**src/rtl/mem_access_sequencer_if.sv**
```systemverilog
// Request/response handshake between a load-store master and mem_access_sequencer.
// The master drives single-word requests; the sequencer returns read data with a one-cycle strobe.
interface mem_access_sequencer_if #(
  parameter int ADDR_W = 11,
  parameter int DATA_W = 32
);
  logic              req_valid;
  logic              req_ready;
  logic              req_write;
  logic [ADDR_W:0]   req_addr;   // MSB is the block select
  logic [DATA_W-1:0] req_wdata;
  logic              rsp_valid;
  logic [DATA_W-1:0] rsp_rdata;

  modport master (
    output req_valid, req_write, req_addr, req_wdata,
    input  req_ready, rsp_valid, rsp_rdata
  );

  modport slave (
    input  req_valid, req_write, req_addr, req_wdata,
    output req_ready, rsp_valid, rsp_rdata
  );
endinterface

```
**src/rtl/mem_access_sequencer.sv**
```systemverilog
// Initiator for the two-block memory enable code: turns single read/write requests into
// {block_sel, write} codes, waits out the block read latency and returns the selected word.
module mem_access_sequencer #(
  parameter int ADDR_W = 11,
  parameter int DATA_W = 32,
  parameter int RD_LAT = 1
) (
  input  logic                  clk,
  input  logic                  rstn,
  mem_access_sequencer_if.slave host,
  output logic [1:0]            memoryena,
  output logic [ADDR_W-1:0]     mem_addr,
  output logic [DATA_W-1:0]     mem_wdata,
  input  logic [DATA_W-1:0]     block1_rdata,
  input  logic [DATA_W-1:0]     block2_rdata,
  output logic                  busy
);

  if (RD_LAT < 1 || RD_LAT > 3) begin : g_bad_rd_lat
    $error("mem_access_sequencer: RD_LAT must be 1..3");
  end

  localparam logic [1:0] RD_LAT_CNT = 2'(RD_LAT);

  typedef enum logic [1:0] {IDLE, WRITE, RD, RESP} state_t;

  state_t            state, state_d;
  logic [1:0]        memoryena_d;
  logic [ADDR_W-1:0] mem_addr_d;
  logic [DATA_W-1:0] mem_wdata_d;
  logic              sel_q, sel_d;
  logic [1:0]        cnt, cnt_d;
  logic              rsp_valid_q, rsp_valid_d;
  logic [DATA_W-1:0] rsp_rdata_q, rsp_rdata_d;
  logic              accept;

  // Only the read wait blocks new requests; a write or response cycle can hand over directly.
  assign host.req_ready = (state != RD);
  assign busy           = (state != IDLE);
  assign accept         = host.req_valid && host.req_ready;

  assign host.rsp_valid = rsp_valid_q;
  assign host.rsp_rdata = rsp_rdata_q;

  always_comb begin
    // NOTE: every signal assigned here gets a default first, so no path can infer a latch.
    state_d     = state;
    memoryena_d = memoryena;
    mem_addr_d  = mem_addr;
    mem_wdata_d = mem_wdata;
    sel_d       = sel_q;
    cnt_d       = cnt;
    rsp_valid_d = 1'b0;
    rsp_rdata_d = rsp_rdata_q;

    unique case (state)
      IDLE, WRITE, RESP: begin
        // 2'b00 (block1 read) is the side-effect-free idle code; the decoder has no true no-op.
        state_d     = IDLE;
        memoryena_d = 2'b00;
        if (accept) begin
          sel_d       = host.req_addr[ADDR_W];
          mem_addr_d  = host.req_addr[ADDR_W-1:0];
          memoryena_d = {host.req_addr[ADDR_W], host.req_write};
          if (host.req_write) begin
            mem_wdata_d = host.req_wdata;
            state_d     = WRITE;
          end else begin
            cnt_d   = RD_LAT_CNT;
            state_d = RD;
          end
        end
      end
      RD: begin
        if (cnt == 2'd0) begin
          // Registered select: req_addr may already carry the next request.
          rsp_rdata_d = sel_q ? block2_rdata : block1_rdata;
          rsp_valid_d = 1'b1;
          memoryena_d = 2'b00;
          state_d     = RESP;
        end else begin
          cnt_d = cnt - 2'd1;
        end
      end
    endcase
  end

  // NOTE: sequential state uses non-blocking assignments so every register samples pre-edge values.
  always_ff @(posedge clk or negedge rstn) begin
    if (!rstn) begin
      state       <= IDLE;
      memoryena   <= 2'b00;
      mem_addr    <= '0;
      mem_wdata   <= '0;
      sel_q       <= 1'b0;
      cnt         <= '0;
      rsp_valid_q <= 1'b0;
      rsp_rdata_q <= '0;
    end else begin
      state       <= state_d;
      memoryena   <= memoryena_d;
      mem_addr    <= mem_addr_d;
      mem_wdata   <= mem_wdata_d;
      sel_q       <= sel_d;
      cnt         <= cnt_d;
      rsp_valid_q <= rsp_valid_d;
      rsp_rdata_q <= rsp_rdata_d;
    end
  end

endmodule
```
**src/flat_wrapper.sv**
```systemverilog
// flat-port wrapper written by rule: the top's interface ports become plain ports
module mem_access_sequencer_flat 
#(
  parameter int ADDR_W = 11,
  parameter int DATA_W = 32,
  parameter int RD_LAT = 1
)
  (clk, rstn, memoryena, mem_addr, mem_wdata, block1_rdata, block2_rdata, busy, host_req_valid, host_req_write, host_req_addr, host_req_wdata, host_req_ready, host_rsp_valid, host_rsp_rdata);
  mem_access_sequencer_if #(.ADDR_W(ADDR_W), .DATA_W(DATA_W)) host_i ();
  input  logic clk;
  input  logic rstn;
  output logic [1:0] memoryena;
  output logic [ADDR_W-1:0] mem_addr;
  output logic [DATA_W-1:0] mem_wdata;
  input  logic [DATA_W-1:0] block1_rdata;
  input  logic [DATA_W-1:0] block2_rdata;
  output logic busy;
  input wire logic [$bits(host_i.req_valid)-1:0] host_req_valid;
  input wire logic [$bits(host_i.req_write)-1:0] host_req_write;
  input wire logic [$bits(host_i.req_addr)-1:0] host_req_addr;
  input wire logic [$bits(host_i.req_wdata)-1:0] host_req_wdata;
  output wire logic [$bits(host_i.req_ready)-1:0] host_req_ready;
  output wire logic [$bits(host_i.rsp_valid)-1:0] host_rsp_valid;
  output wire logic [$bits(host_i.rsp_rdata)-1:0] host_rsp_rdata;
  assign host_i.req_valid = host_req_valid;
  assign host_i.req_write = host_req_write;
  assign host_i.req_addr = host_req_addr;
  assign host_i.req_wdata = host_req_wdata;
  assign host_req_ready = host_i.req_ready;
  assign host_rsp_valid = host_i.rsp_valid;
  assign host_rsp_rdata = host_i.rsp_rdata;
  mem_access_sequencer #(.ADDR_W(ADDR_W), .DATA_W(DATA_W), .RD_LAT(RD_LAT)) u_core (.clk(clk), .rstn(rstn), .host(host_i), .memoryena(memoryena), .mem_addr(mem_addr), .mem_wdata(mem_wdata), .block1_rdata(block1_rdata), .block2_rdata(block2_rdata), .busy(busy));
endmodule
```
**config.mk**
```make
export PLATFORM = asap7
export DESIGN_NAME = mem_access_sequencer_flat
export DESIGN_NICKNAME = d
export VERILOG_FILES = /design/src/rtl/mem_access_sequencer_if.sv /design/src/rtl/mem_access_sequencer.sv /design/src/flat_wrapper.sv
export SDC_FILE = /design/constraint.sdc
export NUM_CORES = 1
export LEC_CHECK = 0
export ABC_AREA = 1
export BUFFER_PORTS_ARGS = -buffer_cell BUFx2_ASAP7_75t_R
export CAP_MARGIN = 10
export CORE_ASPECT_RATIO = 1.5
export CORE_MARGIN = 1.2
export CORE_UTILIZATION = 45
export CORNER = BC
export DETAILED_ROUTE_END_ITERATION = 10
export GPL_TIMING_DRIVEN = 1
export HOLD_SLACK_MARGIN = 6.0
export PLACE_DENSITY = 0.88
export RECOVER_POWER = 25
export SYNTH_ARGS = -nofsm -noshare
export SYNTH_HDL_FRONTEND = slang
export SYNTH_SLANG_ARGS = --single-unit
```
**constraint.sdc**
```tcl
# times in ps, capacitances in fF
create_clock -name clk -period 160 [get_ports clk]
set_input_delay 16 -clock clk [delete_from_list [all_inputs] [get_ports clk]]
set_output_delay 16 -clock clk [all_outputs]
set_load 0.5 [all_outputs]
```
**asap7_excerpts/config.mk**
```make
# Excerpt of asap7/config.mk
# The design's config.mk overrides what is set with ?=.
export DONT_USE_CELLS          = *x1p*_ASAP7* *xp*_ASAP7*
export DONT_USE_CELLS          += SDF* ICG*
export IO_PLACER_H             ?= M4
export IO_PLACER_V             ?= M5
export MIN_ROUTING_LAYER       ?= M2
export MIN_CLK_ROUTING_LAYER   ?= M4
export MAX_ROUTING_LAYER       ?= M7
```
**asap7_excerpts/tech.lef**
```lef
# Excerpt of asap7/lef/asap7_tech_1x_201209.lef
LAYER M1
  TYPE ROUTING ;
  DIRECTION VERTICAL ;
  PITCH 0.036 ;
  WIDTH 0.018 ;
END M1
LAYER M2
  TYPE ROUTING ;
  DIRECTION HORIZONTAL ;
  WIDTH 0.018 ;
  PITCH 0.045 0.036 ;
END M2
LAYER M3
  TYPE ROUTING ;
  DIRECTION VERTICAL ;
  PITCH 0.036 ;
  WIDTH 0.018 ;
END M3
LAYER M4
  TYPE ROUTING ;
  DIRECTION HORIZONTAL ;
  PITCH 0.048 ;
  WIDTH 0.024 ;
END M4
LAYER M5
  TYPE ROUTING ;
  DIRECTION VERTICAL ;
  PITCH 0.048 ;
  WIDTH 0.024 ;
END M5
LAYER M6
  TYPE ROUTING ;
  DIRECTION HORIZONTAL ;
  PITCH 0.064 ;
  WIDTH 0.032 ;
END M6
LAYER M7
  TYPE ROUTING ;
  DIRECTION VERTICAL ;
  PITCH 0.064 ;
  WIDTH 0.032 ;
  TYPE ROUTING ;
  DIRECTION VERTICAL ;
END M7
# Excerpt of asap7/lef/asap7sc7p5t_28_R_1x_220121a.lef
SITE asap7sc7p5t
  CLASS CORE ;
  SIZE 0.054 BY 0.270 ;
END asap7sc7p5t
```
**asap7_excerpts/setRC.tcl**
```tcl
# Excerpt of asap7/setRC.tcl
# kohm/um and fF/um, for estimates until the routed wires are extracted.
set_layer_rc -layer M2 -resistance 4.62311E-02 -capacitance 1.84542E-01
set_layer_rc -layer M3 -resistance 3.63251E-02 -capacitance 1.53955E-01
set_layer_rc -layer M4 -resistance 2.03083E-02 -capacitance 1.89434E-01
set_layer_rc -layer M5 -resistance 1.93005E-02 -capacitance 1.71593E-01
set_layer_rc -layer M6 -resistance 1.18619E-02 -capacitance 1.76146E-01
set_layer_rc -layer M7 -resistance 1.25311E-02 -capacitance 1.47030E-01
set_wire_rc -signal -resistance 3.23151E-02 -capacitance 1.73323E-01
set_wire_rc -clock -resistance 5.13971E-02 -capacitance 1.44549E-01
```
**asap7_excerpts/cells.lib**
```liberty
/* Excerpt of the cell library that the flow read, with its values unchanged. Cells: for some kinds
   of gate, the type with the most total area after synthesis (run 1). It also covers part of the
   worst setup path after synthesis (run 1). Delay tables are given for some arcs of that path.
   Further tables are examples, with their first few index points only. Units and nominal
   conditions, the same in each file, are given once. Other cells, attributes and tables are
   omitted. */
/* asap7/lib/NLDM/asap7sc7p5t_INVBUF_RVT_FF_nldm_220122.lib.gz */
library (asap7sc7p5t_INVBUF_RVT_FF_nldm_211120) {
  delay_model : table_lookup;
  capacitive_load_unit (1,ff);
  leakage_power_unit : "1pW";
  time_unit : "1ps";
  voltage_unit : "1V";
  nom_temperature : 0;
  nom_voltage : 0.77;
  operating_conditions (PVT_0P77V_0C) {
    process : 1;
    temperature : 0;
    voltage : 0.77;
  }
  lu_table_template (delay_template_7x7_x1) {
    variable_1 : input_net_transition;
    variable_2 : total_output_net_capacitance;
  }
  cell (BUFx12f_ASAP7_75t_R) {
    area : 0.26244;
    pin (Y) {
      direction : output;
      function : "A";
      timing () {
        related_pin : "A";
        timing_sense : positive_unate;
        timing_type : combinational;
        cell_fall (delay_template_7x7_x1) {
          index_1 ("5, 10, 20, 40, 80, 160, 320");
          index_2 ("5.76, 11.52, 23.04, 46.08, 92.16, 184.32, 368.64");
          values ( \
            "12.252, 13.9989, 16.9135, 22.1278, 31.9075, 51.2091, 89.6831", \
            "13.8548, 15.603, 18.5397, 23.7199, 33.5404, 52.8436, 91.3182", \
            "16.8647, 18.6264, 21.5805, 26.7748, 36.5894, 55.8234, 94.3049", \
            "21.2243, 23.0763, 26.1282, 31.413, 41.3017, 60.529, 99.0054", \
            "27.3667, 29.3252, 32.5475, 37.9913, 47.9343, 67.343, 105.668", \
            "35.987, 38.1467, 41.6004, 47.2449, 57.2506, 76.5994, 115.15", \
            "48.4865, 50.9096, 54.6943, 60.816, 71.0482, 90.4158, 128.824" \
          );
        }
      }
    }
    pin (A) {
      direction : input;
      capacitance : 2.60175;
    }
  }
  cell (INVx1_ASAP7_75t_R) {
    area : 0.04374;
    leakage_power () {
      value : 32.6162;
    }
    pin (Y) {
      direction : output;
      function : "!A";
    }
    pin (A) {
      direction : input;
      capacitance : 0.683716;
    }
  }
}
/* asap7/lib/NLDM/asap7sc7p5t_OA_RVT_FF_nldm_211120.lib.gz */
library (asap7sc7p5t_OA_RVT_FF_nldm_211120) {
  power_lut_template (power_template_7x7_x1) {
    variable_1 : input_transition_time;
    variable_2 : total_output_net_capacitance;
  }
  cell (OAI21x1_ASAP7_75t_R) {
    area : 0.11664;
    leakage_power () {
      value : 91.5746;
    }
    pin (Y) {
      direction : output;
      function : "(!A1 * !A2) + (!B)";
      internal_power () {
        related_pin : "B";
        when : "(!A1 * A2)";
        rise_power (power_template_7x7_x1) {
          index_1 ("5, 10");
          index_2 ("0.72, 1.44");
          values ( \
            "0.448331, 0.457", \
            "0.437945, 0.443176" \
          );
        }
      }
    }
    pin (A1) {
      direction : input;
      capacitance : 1.23921;
    }
    pin (A2) {
      direction : input;
      capacitance : 1.07892;
    }
    pin (B) {
      direction : input;
      capacitance : 1.37889;
    }
  }
}
/* asap7/lib/NLDM/asap7sc7p5t_SIMPLE_RVT_FF_nldm_211120.lib.gz */
library (asap7sc7p5t_SIMPLE_RVT_FF_nldm_250407) {
  lu_table_template (delay_template_7x7) {
    variable_1 : input_net_transition;
    variable_2 : total_output_net_capacitance;
  }
  cell (NAND3x1_ASAP7_75t_R) {
    area : 0.16038;
    cell_leakage_power : 109.163;
    leakage_power () {
      value : 109.163;
    }
    pin (Y) {
      direction : output;
      function : "(!A) + (!B) + (!C)";
    }
    pin (A) {
      direction : input;
      capacitance : 1.42068;
    }
    pin (B) {
      direction : input;
      capacitance : 1.38196;
    }
    pin (C) {
      direction : input;
      capacitance : 1.33341;
    }
  }
  cell (NOR2x1_ASAP7_75t_R) {
    area : 0.08748;
    cell_leakage_power : 45.8729;
    leakage_power () {
      value : 45.8729;
    }
    pin (Y) {
      direction : output;
      function : "(!A * !B)";
    }
    pin (A) {
      direction : input;
      capacitance : 1.08944;
    }
    pin (B) {
      direction : input;
      capacitance : 1.10419;
    }
  }
  cell (OR2x2_ASAP7_75t_R) {
    area : 0.08748;
    pin (Y) {
      direction : output;
      function : "(A) + (B)";
      timing () {
        related_pin : "B";
        timing_sense : positive_unate;
        timing_type : combinational;
        cell_fall (delay_template_7x7) {
          index_1 ("5, 10, 20, 40, 80, 160, 320");
          index_2 ("1.44, 2.88, 5.76, 11.52, 23.04, 46.08, 92.16");
          values ( \
            "16.225, 18.6723, 22.7741, 29.9902, 43.6245, 70.4818, 124.008", \
            "17.7157, 20.1673, 24.2669, 31.485, 45.1278, 71.9987, 125.53", \
            "20.7449, 23.1828, 27.2918, 34.5244, 48.1613, 75.0262, 128.562", \
            "25.3558, 27.8826, 32.067, 39.4018, 53.0628, 79.912, 133.431", \
            "31.7211, 34.3749, 38.662, 46.0449, 59.873, 86.7579, 140.292", \
            "40.5492, 43.4688, 47.965, 55.4839, 69.2089, 96.2105, 149.902", \
            "53.1257, 56.3535, 61.3534, 69.1992, 83.0302, 109.82, 163.451" \
          );
        }
      }
    }
    pin (A) {
      direction : input;
      capacitance : 0.574119;
    }
    pin (B) {
      direction : input;
      capacitance : 0.572042;
    }
  }
}
/* asap7/lib/NLDM/asap7sc7p5t_SEQ_RVT_FF_nldm_220123.lib */
library (asap7sc7p5t_SEQ_RVT_FF_nldm_220123) {
  power_lut_template (passive_power_template_7x1) {
    variable_1 : input_transition_time;
  }
  cell (DFFASRHQNx1_ASAP7_75t_R) {
    area : 0.37908;
    leakage_power () {
      value : 190.671;
    }
    pin (QN) {
      direction : output;
      function : "IQN";
    }
    pin (CLK) {
      direction : input;
      capacitance : 0.503152;
      internal_power () {
        when : "(!D * !RESETN * !SETN * !QN)";
        rise_power (passive_power_template_7x1) {
          index_1 ("5, 10, 20");
          values ( \
            "0.3345, 0.32966, 0.324972" \
          );
        }
      }
    }
    pin (D) {
      direction : input;
      capacitance : 0.623429;
    }
    pin (RESETN) {
      direction : input;
      capacitance : 0.802909;
    }
    pin (SETN) {
      direction : input;
      capacitance : 1.16446;
    }
    ff (IQN,IQNN) {
      clear : "!SETN";
      clocked_on : "CLK";
      next_state : "!D";
      preset : "!RESETN";
    }
  }
}
```
## After elaboration in Yosys (flattened, before gate mapping)

Cells that the tools add are included.

- Output and inout port bits: 80
- Register bits: 83

- Reduce and logical (&&, ||, !) cells: 9
- Add/sub/neg operators: 1
- Equal/unequal tests: 8
- Multiplexer cells: 14

Operator list:

| kind | number |
|---|---|
| 32-bit two-way mux | 1 |
| 2-bit two-way mux | 8 |
| 2-bit one-hot mux with 2 select lines | 3 |
| 2-bit != test (second input constant) | 3 |
| 3-bit AND reduction | 2 |
| 2-bit == test (second input constant) | 2 |
| 2-bit logical NOT | 2 |
| 2-bit by 1-bit != test with 1-bit output (second input constant) | 2 |
| 2-bit AND reduction | 2 |
| 3-bit OR reduction | 1 |
| 2-bit by 1-bit == test with 1-bit output (second input constant) | 1 |
| 1-bit two-way mux | 2 |
| 2-bit nonzero test | 1 |
| 2-bit by 1-bit subtractor with 2-bit output (second input constant) | 1 |
| 1-bit logical AND | 1 |

## Longest topological paths before layout

Gate-level depths: netlist (run 1).

- Word-level depth: 4
- Mapped depth: 6

## Worst setup path before layout (run 1)

OpenSTA, ideal clock, no wires.

- Path type: register -> register
- From: register u_core.state[1]
- To: register u_core.rsp_rdata_q[10] (netlist: u_core.host.rsp_rdata[10])
- Setup slack: -2.4 ps
- Data arrival time: 147.4 ps
- Stages on the path, launching flop included: 7
- Data required time: 145.0 ps
- Library setup time: 15.0 ps
- Period minus slack after synthesis: 162.4 ps
- Path buffers: 2
- Cells stage by stage: DFFASRHQNx1 > INVx2 > NAND2x2 > OR2x2 > BUFx6f > BUFx12f > OAI21x1

- Longest elaborated chain between the ends: 2

Ends and longest elaborated chain:

| element | line | source |
|---|---|---|
| start: declaration | mem_access_sequencer.sv:27 | `state_t state, state_d;` |
| start signal: assignment | mem_access_sequencer.sv:100 | `state <= state_d;` |
| 2-bit == test | mem_access_sequencer.sv:56 | `unique case (state)` |
| 2-bit AND reduction (no line) | n/a |  |
| end signal: assignment | mem_access_sequencer.sv:107 | `rsp_rdata_q <= rsp_rdata_d;` |
| end: declaration | mem_access_sequencer.sv:34 | `logic [DATA_W-1:0] rsp_rdata_q, rsp_rdata_d;` |

No other way between the ends.
A chain may end at the register's enable or synchronous reset.

## Final worst setup path (run 1)

- From: register u_core.state[1]
- To: register u_core.rsp_rdata_q[26] (netlist: u_core.host.rsp_rdata[26])

Same word-level chain as after synthesis.

## Cells and area after synthesis (run 1), for the excerpt's cell types

Cells by type:

| library cell | number | total area (sq um) |
|---|---|---|
| DFFASRHQNx1 | 83 | 31.464 |
| OAI21x1 | 113 | 13.180 |
| NAND3x1 | 32 | 5.132 |
| INVx1 | 117 | 5.118 |
| NOR2x1 | 33 | 2.887 |
| BUFx12f | 3 | 0.787 |
| OR2x2 | 1 | 0.087 |
| types not in the excerpt (10) | 120 | 10.366 |
| total | 502 | 69.022 |

## Cell delays on the worst setup path before layout (run 1)

OpenSTA, ideal clock, no wires.

- Path type: register -> register
- Launch clock arrival: 0.0 ps

Arcs:

| library cell | timing arc | edge in and out | slew at the input (ps) | load (fF) | cell delay (ps) |
|---|---|---|---|---|---|
| DFFASRHQNx1 | CLK->QN | rise->fall | 0.0 | 4.68 | 51.2 |
| INVx2 | A->Y | fall->rise | 35.4 | 3.31 | 15.0 |
| NAND2x2 | B->Y | rise->fall | 18.2 | 8.16 | 16.0 |
| OR2x2 | B->Y | fall->fall | 25.4 | 1.33 | 21.8 |
| BUFx6f | A->Y | fall->fall | 8.1 | 12.55 | 17.5 |
| BUFx12f | A->Y | fall->fall | 14.1 | 12.25 | 17.0 |
| OAI21x1 | A1->Y | fall->rise | 9.8 | 0.62 | 8.8 |

- Data arrival time: 147.4 ps
- Data required time: 145.0 ps
- Setup slack: -2.4 ps

==> metrics.md, run 1 <==
| Metric | Value |
|---|---|
| H-tree levels | `3` |
| Status | `complete, but fails checks` |
| Cell count after synthesis | `502` |
| Hold violation count in the final report | `0` |
| Sw Ratio | `0.4201` |
| Row count | `55` |
| Cell area after technology mapping | `69.02 sq um` |
| Post-Syn Area per Cell | `0.1375 sq um` |
| Most area-consuming cells after synthesis | `DFFASRHQNx1_ASAP7_75t_R (46%), OAI21x1_ASAP7_75t_R (19%), NAND3x1_ASAP7_75t_R (7.4%), INVx1_ASAP7_75t_R (7.4%), NAND2x1_ASAP7_75t_R (6.1%)` |
| Die area | `219.8 sq um` |
| Number of global-route vias before repair | `6,173` |
| Internal power | `2.762 mW` |
| Final weighted congestion in routability-driven placement | `0.5297` |
| CTS Buffer Depth | `2` |
| Fraction of synthesized cell area taken by the top area cell type | `0.4559` |
| Net switching power of the design | `2.001 mW` |
| Number of vias after detailed routing | `6,556` |
| Average wire length per cell after detail routing | `1.807 microns` |
| Part of the power in registers | `0.314` |
| Final Worst Setup Slack | `-2.417 ps` |
| Half-perimeter wire length after placement | `1203 microns` |
| Iter 0 DRT Violations | `112` |
| Count of different cell masters after synthesis | `17` |
| WL final | `2047 microns` |
| Root buf cell | `BUFx4_ASAP7_75t_R` |
| Clock buffer count from CTS | `9` |
| Final Instance Area | `109.1 sq um` |
| Post-route DRC violation count | `0` |
| Global-route wire length before repair | `2950 microns` |
| DR pass1 iterations | `3` |
| Pin count of the biggest net entering global routing | `35` |
| Required time worst endpoint | `193 ps` |
| Highest net fanout along the worst path | `19` |
| Power density over cell area | `43,660 nW/um^2` |
| M3 wire length | `1097 microns` |
| # nets final | `1,131` |
| Clk pwr share | `0.096` |
| Final number of setup-violating endpoints | `23` |
| Synthesized flop and latch total | `83` |
| Worst-Margin Slew | `95.99 ps` |
| RSZ-0062 raised after global routing | `true` |
| Tot GR Track Use | `0.1037` |
| Syn. warnings | `1` |
| Area leader, netlist | `DFFASRHQNx1_ASAP7_75t_R` |
| IO Count | `192` |
| Worst VDD drop | `16.67 mV` |
| Worst setup path category | `flip-flop to flip-flop` |
| Max_slew headroom | `0.7000` |
| Register area share after synthesis | `0.4559` |
| Fmax | `6.157 GHz` |
| Most common library cell in the layout ignoring fill and taps | `BUFx2_ASAP7_75t_R` |
| Worst Setup Start Kind | `flip-flop` |
| Final hold slack | `7.007 ps` |
| Placeable Area | `149.2 sq um` |
| Maximum capacitance violations | `0` |
| Clock transition at the register clock pins on the worst setup and hold paths after CTS | `19 ps` |
| DIE WIDTH | `12.51 microns` |
| Failing checks | `negative setup slack` |
| Clock tree sinks | `83` |
| Number of nets still failing antenna checks after routing | `0` |
| Overall die height | `17.57 microns` |
| Finished Core Util | `0.7314` |
| Sum Neg Setup Slack | `-29.09 ps` |
| Portion of total power attributed to combinational logic | `0.591` |
| Fraction of layout cells with a size suffix above 1 | `0.4682` |
| Post-Route Skew | `3.565 ps` |
| M2 Wirelength | `575 microns` |
| M4 WL | `272 microns` |
| Average via count per standard cell | `5.786` |
| Final worst-path cycle share | `1.015` |
| Insertion delay to the later sink of the worst-skew pair | `48 ps` |
| Most frequent cells in the layout | `BUFx2_ASAP7_75t_R (434), INVx1_ASAP7_75t_R (117), OAI21x1_ASAP7_75t_R (113)` |
| Effective utilization at floorplan | `0.4628` |
| Data arrival time of the critical path | `196 ps` |
| Final Max Slew Viols | `0` |
| Area Growth Syn to Fin | `58.05%` |
| CTS tree | `built` |
| Path class of the lowest-slack min-delay path | `input pin to flip-flop` |
| Finished Layout Cells | `1,133` |
| Remaining global-route overflow | `0` |
| Pre-CTS setup slack | `9.279 ps` |
| Overall power | `4.763 mW` |
| Category of the worst setup path capture point | `flip-flop` |
| Post-placement cell area | `89.13 sq um` |
| Leakage dissipation | `50.48 nW` |
| Final worst path period need | `162.4 ps` |
| IO Port Bufs | `191` |
| Post-placement cell count | `872` |
| Number of diodes | `0` |
==> state kept, by name, summed over array words and instances, names as in the netlist <==
name                   cells
u_core.cnt                 2
u_core.host.rsp_valid      1
u_core.mem_wdata          32
u_core.host.rsp_rdata     32
u_core.mem_addr           11
u_core.sel_q               1
u_core.memoryena           2
u_core.state               2
==> layer usage <==
layer | share of wire | vias up | GRT usage
M7 | 0 | - | 0
M6 | 0 | 0 | 0
M5 | 0.049 | 0 | 0.03416
M4 | 0.13 | 101 | 0.03819
M3 | 0.54 | 554 | 0.2244
M2 | 0.28 | 3416 | 0.2078
M1 | - | 2485 | -
==> power by group through the flow <==
stage | combinational (mW) | clock, mW | sequential (mW)
2_1_floorplan | 1.80 | 0 | 1.50
3_5_place_dp | 2.43 | 0 | 1.52
4_1_cts | 2.72 | 0.464 | 1.49
3_3_place_gp | 2.41 | 0 | 1.51
6_report | 2.81 | 0.455 | 1.49
5_1_grt | 2.95 | 0.484 | 1.51
==> synthesized netlist by cell type (all sizes together) <==
cell       count
NAND3         32
OAI21        113
DFFASRHQN     83
AO21          32
OR2            1
TIEHI          1
AOI21          4
BUF           35
NOR2          33
INV          118
NAND2         50
==> cells by family after synthesis <==
group                  share of synthesized area
buffers and inverters                     0.1227
AO/OA/AOI/OAI                             0.2383
AND/OR/NAND/NOR                           0.1825
flip-flops                                0.4559
other                                  0.0006337
==> path summary, 6_finish.rpt <==
path,from,to,slack (ps),cells after the start
setup / recovery,u_core.state[1],u_core.host.rsp_rdata[26],-2,6
hold / removal,host_req_wdata[13],u_core.mem_wdata[13],7,5
hold reg to reg,u_core.mem_addr[6],u_core.mem_addr[6],38,1
setup reg to reg,u_core.state[1],u_core.host.rsp_rdata[26],-2,6
max in group asynchronous,rstn,u_core.mem_wdata[22],115,4
min in group asynchronous,rstn,u_core.host.rsp_rdata[20],9,4
==> repair_timing <==
action / CTS / global route
pin swaps: 1 / 0
gates cloned: 1 / 0
setup buffers: 3 / 0
endpoints found under the setup margin: 1 / 65
gates resized for setup: 6 / 4
endpoints found under the hold margin: 142 / 54
hold buffers: 181 / 61
==> critical path: stages, from the launching register on <==
cell	delay (ps)
DFFASRHQNx1_ASAP7_75t_R	48
INVx2_ASAP7_75t_R	13
NAND2x2_ASAP7_75t_R	10
BUFx3_ASAP7_75t_R	19
OR2x6_ASAP7_75t_R	22
BUFx12f_ASAP7_75t_R	16
OAI21x1_ASAP7_75t_R	12
==> cell type report <==
type                            instances  area [sq um]
Multi-Input combinational cell        265         29.26
Fill cell                             589         40.07
Timing Repair Buffer                  459         34.86
Tie cell                               83         3.630
Clock buffer                           11         1.166
Clock inverter                          4        0.3208
Sequential cell                        83         31.46
Inverter                              118         5.176
Tap cell                              110         3.208
Power figures use the tool's default switching activity.
==> inputs of run 2 (changes only) <==
HOLD_SLACK_MARGIN = 8.0   (was 6.0)
==> metrics.md, run 2 (synthesis gave the netlist of run 1 again) <==
| Metric | Value |
|---|---|
| Hold violation count in the final report | `0` |
| Number of global-route vias before repair | `6,157` |
| CTS tree | `built` |
| Net switching power of the design | `2.014 mW` |
| Half-perimeter wire length after placement | `1203 microns` |
| Final hold slack | `9.065 ps` |
| Highest net fanout along the worst path | `19` |
| Maximum capacitance violations | `0` |
| Overall die height | `17.57 microns` |
| Worst Setup Start Kind | `flip-flop` |
| Clock transition at the register clock pins on the worst setup and hold paths after CTS | `19 ps` |
| Hold endpoint | `u_core.mem_wdata[29]` |
| Final Instance Area | `110.5 sq um` |
| M4 WL | `267 microns` |
| Post-placement cell count | `872` |
| Most common library cell in the layout ignoring fill and taps | `BUFx2_ASAP7_75t_R` |
| # nets final | `1,150` |
| Hold Path Cell Cnt | `5` |
| Final worst path period need | `163.8 ps` |
| Row count | `55` |
| DR pass1 iterations | `4` |
| Combined area of the multi-input logic cells | `29.26 sq um` |
| Leakage dissipation | `51.30 nW` |
| Clock tree sinks | `83` |
| Die area | `219.8 sq um` |
| R2R setup slack | `-4 ps` |
| Final Worst Setup Slack | `-3.789 ps` |
| Number of diodes | `0` |
| Final weighted congestion in routability-driven placement | `0.5297` |
| WL final | `2101 microns` |
| Clock buffer count from CTS | `9` |
| Tot GR Track Use | `0.1036` |
| Pin count of the biggest net entering global routing | `35` |
| Area Growth Syn to Fin | `60.05%` |
| Internal power | `2.768 mW` |
| DIE WIDTH | `12.51 microns` |
| Number of nets still failing antenna checks after routing | `0` |
| Destination of the worst register-to-register timing path | `u_core.host.rsp_rdata[26]` |
| Post-route DRC violation count | `0` |
| Worst VDD drop | `16.83 mV` |
| Data arrival time of the critical path | `196 ps` |
| CTS Buffer Depth | `2` |
| Placeable Area | `149.2 sq um` |
| H-tree levels | `3` |
| Power density over cell area | `43,280 nW/um^2` |
| Average wire length per cell after detail routing | `1.824 microns` |
| Path class of the lowest-slack min-delay path | `input pin to flip-flop` |
| Effective utilization at floorplan | `0.4628` |
| Number of fillers in the final layout | `588` |
| Fraction of layout cells with a size suffix above 1 | `0.4779` |
| Part of the power in registers | `0.312` |
| Required time worst endpoint | `193 ps` |
| Sw Ratio | `0.4211` |
| Final worst-path cycle share | `1.024` |
| Final number of setup-violating endpoints | `27` |
| Global-route wire length before repair | `2944 microns` |
| Worst-Margin Slew | `102.4 ps` |
| Final Max Slew Viols | `0` |
| Iter 0 DRT Violations | `116` |
| Post-placement cell area | `89.13 sq um` |
| RSZ-0062 raised after global routing | `true` |
| Worst setup path category | `flip-flop to flip-flop` |
| Most frequent cells in the layout | `BUFx2_ASAP7_75t_R (453), INVx1_ASAP7_75t_R (117), OAI21x1_ASAP7_75t_R (113)` |
| Portion of total power attributed to combinational logic | `0.592` |
| HP Start | `host_req_wdata[29]` |
| IO Count | `192` |
| Startpoint of the worst setup timing path | `u_core.state[1]` |
| Depth of the worst register-to-register path | `6` |
| Finished Layout Cells | `1,152` |
| Number of vias after detailed routing | `6,689` |
| Remaining global-route overflow | `0` |
| Status | `complete, but fails checks` |
| Pre-CTS setup slack | `9.279 ps` |
| Average via count per standard cell | `5.806` |
| Root buf cell | `BUFx4_ASAP7_75t_R` |
| Area of all sequential standard cells | `31.46 sq um` |
| IO Port Bufs | `191` |
| Max_slew headroom | `0.6800` |
| Reg-to-Reg Start | `u_core.state[1]` |
| M2 Wirelength | `606 microns` |
| Category of the worst setup path capture point | `flip-flop` |
| Fmax | `6.105 GHz` |
| M3 wire length | `1120 microns` |
| Clk pwr share | `0.096` |
| Post-Route Skew | `3.640 ps` |
| Insertion delay to the later sink of the worst-skew pair | `48 ps` |
| Failing checks | `negative setup slack` |
-- run 2: cell types whose count changed in the layout (fill, tap and decap cells not counted) --
cell               change
BUFx2_ASAP7_75t_R     +19
-- run 2: what timing repair did --
item	in CTS	in global routing
hold buffers	179	82
gates cloned	1	0
resized for setup	6	4
setup endpoints to repair	1	65
endpoints found under the hold margin	147	71
setup buffers	3	0
pin swaps	1	0
-- run 2: critical path, stage by stage, from the launching register on --
cell and delay [ps]:
DFFASRHQNx1_ASAP7_75t_R 48, INVx2_ASAP7_75t_R 13, NAND2x2_ASAP7_75t_R 10, BUFx3_ASAP7_75t_R 19, OR2x6_ASAP7_75t_R 22, BUFx12f_ASAP7_75t_R 16
OAI21x1_ASAP7_75t_R 12
-- run 2: power by group through the flow --
| stage | registers (mW) | logic [mW] | clock network, mW |
|---|---|---|---|
| floorplan | 1.50 | 1.80 | 0 |
| global placement | 1.51 | 2.41 | 0 |
| detailed placement | 1.52 | 2.43 | 0 |
| CTS | 1.49 | 2.72 | 0.464 |
| global route | 1.51 | 2.96 | 0.484 |
| finish | 1.49 | 2.83 | 0.457 |
-- run 2: how the worst max path moves through the flow --
| stage | slack, ps | cells past startpoint | end |
|---|---|---|---|
| floorplan | 0.04 | 6 | u_core.host.rsp_rdata[30] |
| global placement | 8 | 4 | u_core.state[0] |
| detailed placement | 9 | 3 | host_req_ready |
| CTS | -0.5 | 4 | host_req_ready |
| global route | -7 | 5 | u_core.mem_wdata[14] |
| finish | -4 | 6 | u_core.host.rsp_rdata[26] |
-- run 2: final cells by class --
type | instances | area share
Timing Repair Buffer | 478 | 0.3281
Sequential cell | 83 | 0.2848
Multi-Input combinational cell | 265 | 0.2649
Inverter | 118 | 0.04685
Tie cell | 83 | 0.03286
Tap cell | 110 | 0.02904
Clock buffer | 11 | 0.01056
Clock inverter | 4 | 0.002904
-- run 2: per-layer routing --
| layer | up-vias | share of wire | global-route usage |
|---|---|---|---|
| M2 | 3535 | 0.29 | 0.2073 |
| M7 | - | 0 | 0 |
| M4 | 104 | 0.13 | 0.03652 |
| M5 | 0 | 0.051 | 0.03416 |
| M6 | 0 | 0 | 0 |
| M3 | 527 | 0.53 | 0.2255 |
| M1 | 2523 | - | - |
-- run 2: metrics by stage --
stage                     power (mW)    util  TNS, ps
after detailed placement       3.953  0.5976        0
after CTS                      4.673  0.7001  -0.5180
after floorplan                3.303       -        0
final                          4.781  0.7407   -31.64
after global placement         3.921  0.5976        0
after global routing           4.956  0.7407   -254.7
==> inputs of run 3 (changes only) <==
SETUP_SLACK_MARGIN = 50.0   (was default)
==> metrics.md, run 3 (synthesis gave the netlist of run 1 again) <==
| Metric | Value |
|---|---|
| HP Start | `block2_rdata[11]` |
| Overall die height | `17.57 microns` |
| Leakage dissipation | `68.65 nW` |
| Iter 0 DRT Violations | `110` |
| Worst VDD drop | `19.49 mV` |
| CTS tree | `built` |
| Number of nets still failing antenna checks after routing | `0` |
| IO Port Bufs | `191` |
| Half-perimeter wire length after placement | `1247 microns` |
| Hold endpoint | `u_core.host.rsp_rdata[11]` |
| Startpoint of the worst setup timing path | `u_core.state[0]` |
| Clock buffer count from CTS | `9` |
| Data arrival time of the critical path | `204 ps` |
| H-tree levels | `3` |
| Finished Layout Cells | `1,284` |
| Hold Path Cell Cnt | `6` |
| Pre-CTS setup slack | `3.278 ps` |
| Root buf cell | `BUFx4_ASAP7_75t_R` |
| Category of the worst setup path capture point | `flip-flop` |
| Post-route DRC violation count | `0` |
| Highest net fanout along the worst path | `8` |
| Number of vias after detailed routing | `7,756` |
| Worst setup path category | `flip-flop to flip-flop` |
| Path class of the lowest-slack min-delay path | `input pin to flip-flop` |
| Number of diodes | `0` |
| DR pass1 iterations | `4` |
| Average via count per standard cell | `6.040` |
| Insertion delay to the later sink of the worst-skew pair | `50 ps` |
| Tot GR Track Use | `0.1266` |
| Clock tree sinks | `83` |
| DIE WIDTH | `12.51 microns` |
| IO Count | `192` |
| Final weighted congestion in routability-driven placement | `0.5540` |
| Reg-to-Reg Start | `u_core.state[0]` |
| Post-Route Skew | `4.842 ps` |
| Sum Neg Setup Slack | `-150.6 ps` |
| Pin count of the biggest net entering global routing | `36` |
| Number of fillers in the final layout | `443` |
| Area of all sequential standard cells | `31.46 sq um` |
| Final worst-path cycle share | `1.040` |
| Post-placement cell count | `880` |
| Required time worst endpoint | `197 ps` |
| Row count | `55` |
| Max_slew headroom | `0.5897` |
| Overall power | `6.222 mW` |
| Placeable Area | `149.2 sq um` |
| Most frequent cells in the layout | `BUFx2_ASAP7_75t_R (369), BUFx3_ASAP7_75t_R (203), OAI21x1_ASAP7_75t_R (113)` |
| Worst-Margin Slew | `131.3 ps` |
| Fraction of layout cells with a size suffix above 1 | `0.5673` |
| Depth of the worst register-to-register path | `6` |
| Most common library cell in the layout ignoring fill and taps | `BUFx2_ASAP7_75t_R` |
| Average wire length per cell after detail routing | `2.218 microns` |
| Area Growth Syn to Fin | `86.69%` |
| WL final | `2848 microns` |
| Status | `complete, but fails checks` |
| Hold violation count in the final report | `0` |
| Final Worst Setup Slack | `-6.441 ps` |
| Destination of the worst register-to-register timing path | `u_core.mem_wdata[26]` |
| CTS Buffer Depth | `2` |
| R2R setup slack | `-6 ps` |
| Fmax | `6.008 GHz` |
| RSZ-0062 raised after global routing | `true` |
| Global-route wire length before repair | `3482 microns` |
| Number of global-route vias before repair | `6,939` |
| Final Max Slew Viols | `0` |
| Final worst path period need | `166.4 ps` |
| Failing checks | `negative setup slack` |
| Maximum capacitance violations | `0` |
| Final number of setup-violating endpoints | `63` |
| Power density over cell area | `48,290 nW/um^2` |
| Remaining global-route overflow | `0` |
| # nets final | `1,281` |
| Combined area of the multi-input logic cells | `31.59 sq um` |
| Clock transition at the register clock pins on the worst setup and hold paths after CTS | `23 ps` |
| Finished Core Util | `0.8639` |
| Effective utilization at floorplan | `0.4628` |
| Die area | `219.8 sq um` |
| Worst Setup Start Kind | `flip-flop` |
[run 3: cell types whose count changed in the layout (fill, tap and decap cells not counted), sizes merged]
cell,before,now
BUF,489,619
INV,122,124
[run 3: through the flow]
step	area [sq um]	hold slack, ps
6_report	128.9	9.107
5_1_grt	128.9	8.837
4_1_cts	117.8	-12.44
3_5_place_dp	90.82	23.08
3_3_place_gp	90.82	23.02
2_1_floorplan	74.07	-0.9035
[run 3: worst max-delay path by stage]
stage / cells after the start / slack, ps / endpoint
3_3_place_gp: 5 / 6 / u_core.mem_addr[5]
3_5_place_dp: 5 / 3 / u_core.mem_wdata[0]
6_report: 6 / -6 / u_core.mem_wdata[26]
2_1_floorplan: 6 / 0.5 / u_core.host.rsp_rdata[10]
5_1_grt: 6 / -10 / u_core.mem_wdata[26]
4_1_cts: 6 / -4 / u_core.mem_wdata[18]
[run 3: critical path, cell delays in order, from the launching register on]
cell	delay, ps
DFFASRHQNx1_ASAP7_75t_R	46
BUFx3_ASAP7_75t_R	20
AOI21x1_ASAP7_75t_R	21
BUFx6f_ASAP7_75t_R	26
BUFx12f_ASAP7_75t_R	18
NAND3x1_ASAP7_75t_R	9
NAND2x1_ASAP7_75t_R	11
[run 3: layout make-up]
type,instances,share of cell area
clock buffer,10,0.008486
clock inverter,6,0.004413
inverter,118,0.04153
multi-input combinational,265,0.2452
sequential,83,0.2442
tap,110,0.02489
tie,83,0.02817
timing repair buffer,609,0.4031
[run 3: report_power, final]
group | total [mW] | internal (mW) | switching (mW) | leakage (nW)
registers | 1.51 | 1.33 | 0.184 | 9.51
logic | 4.20 | 2.23 | 1.97 | 57.9
clock network | 0.504 | 0.190 | 0.314 | 1.28
[run 3: repair_timing]
item	4_1_cts	5_1_grt
pin swaps	6	20
setup buffers	75	46
hold buffers	197	58
gates cloned	7	5
setup endpoints to repair	163	163
gates resized for setup	124	34
endpoints found under the hold margin	118	45
[run 3: metal layers]
layer	up-vias	GRT usage	wire length, microns
M1	2775	-	-
M2	4084	0.2247	742
M3	728	0.3023	1610
M4	165	0.03930	312
M5	2	0.04192	179
M6	2	0	1
M7	-	0	2
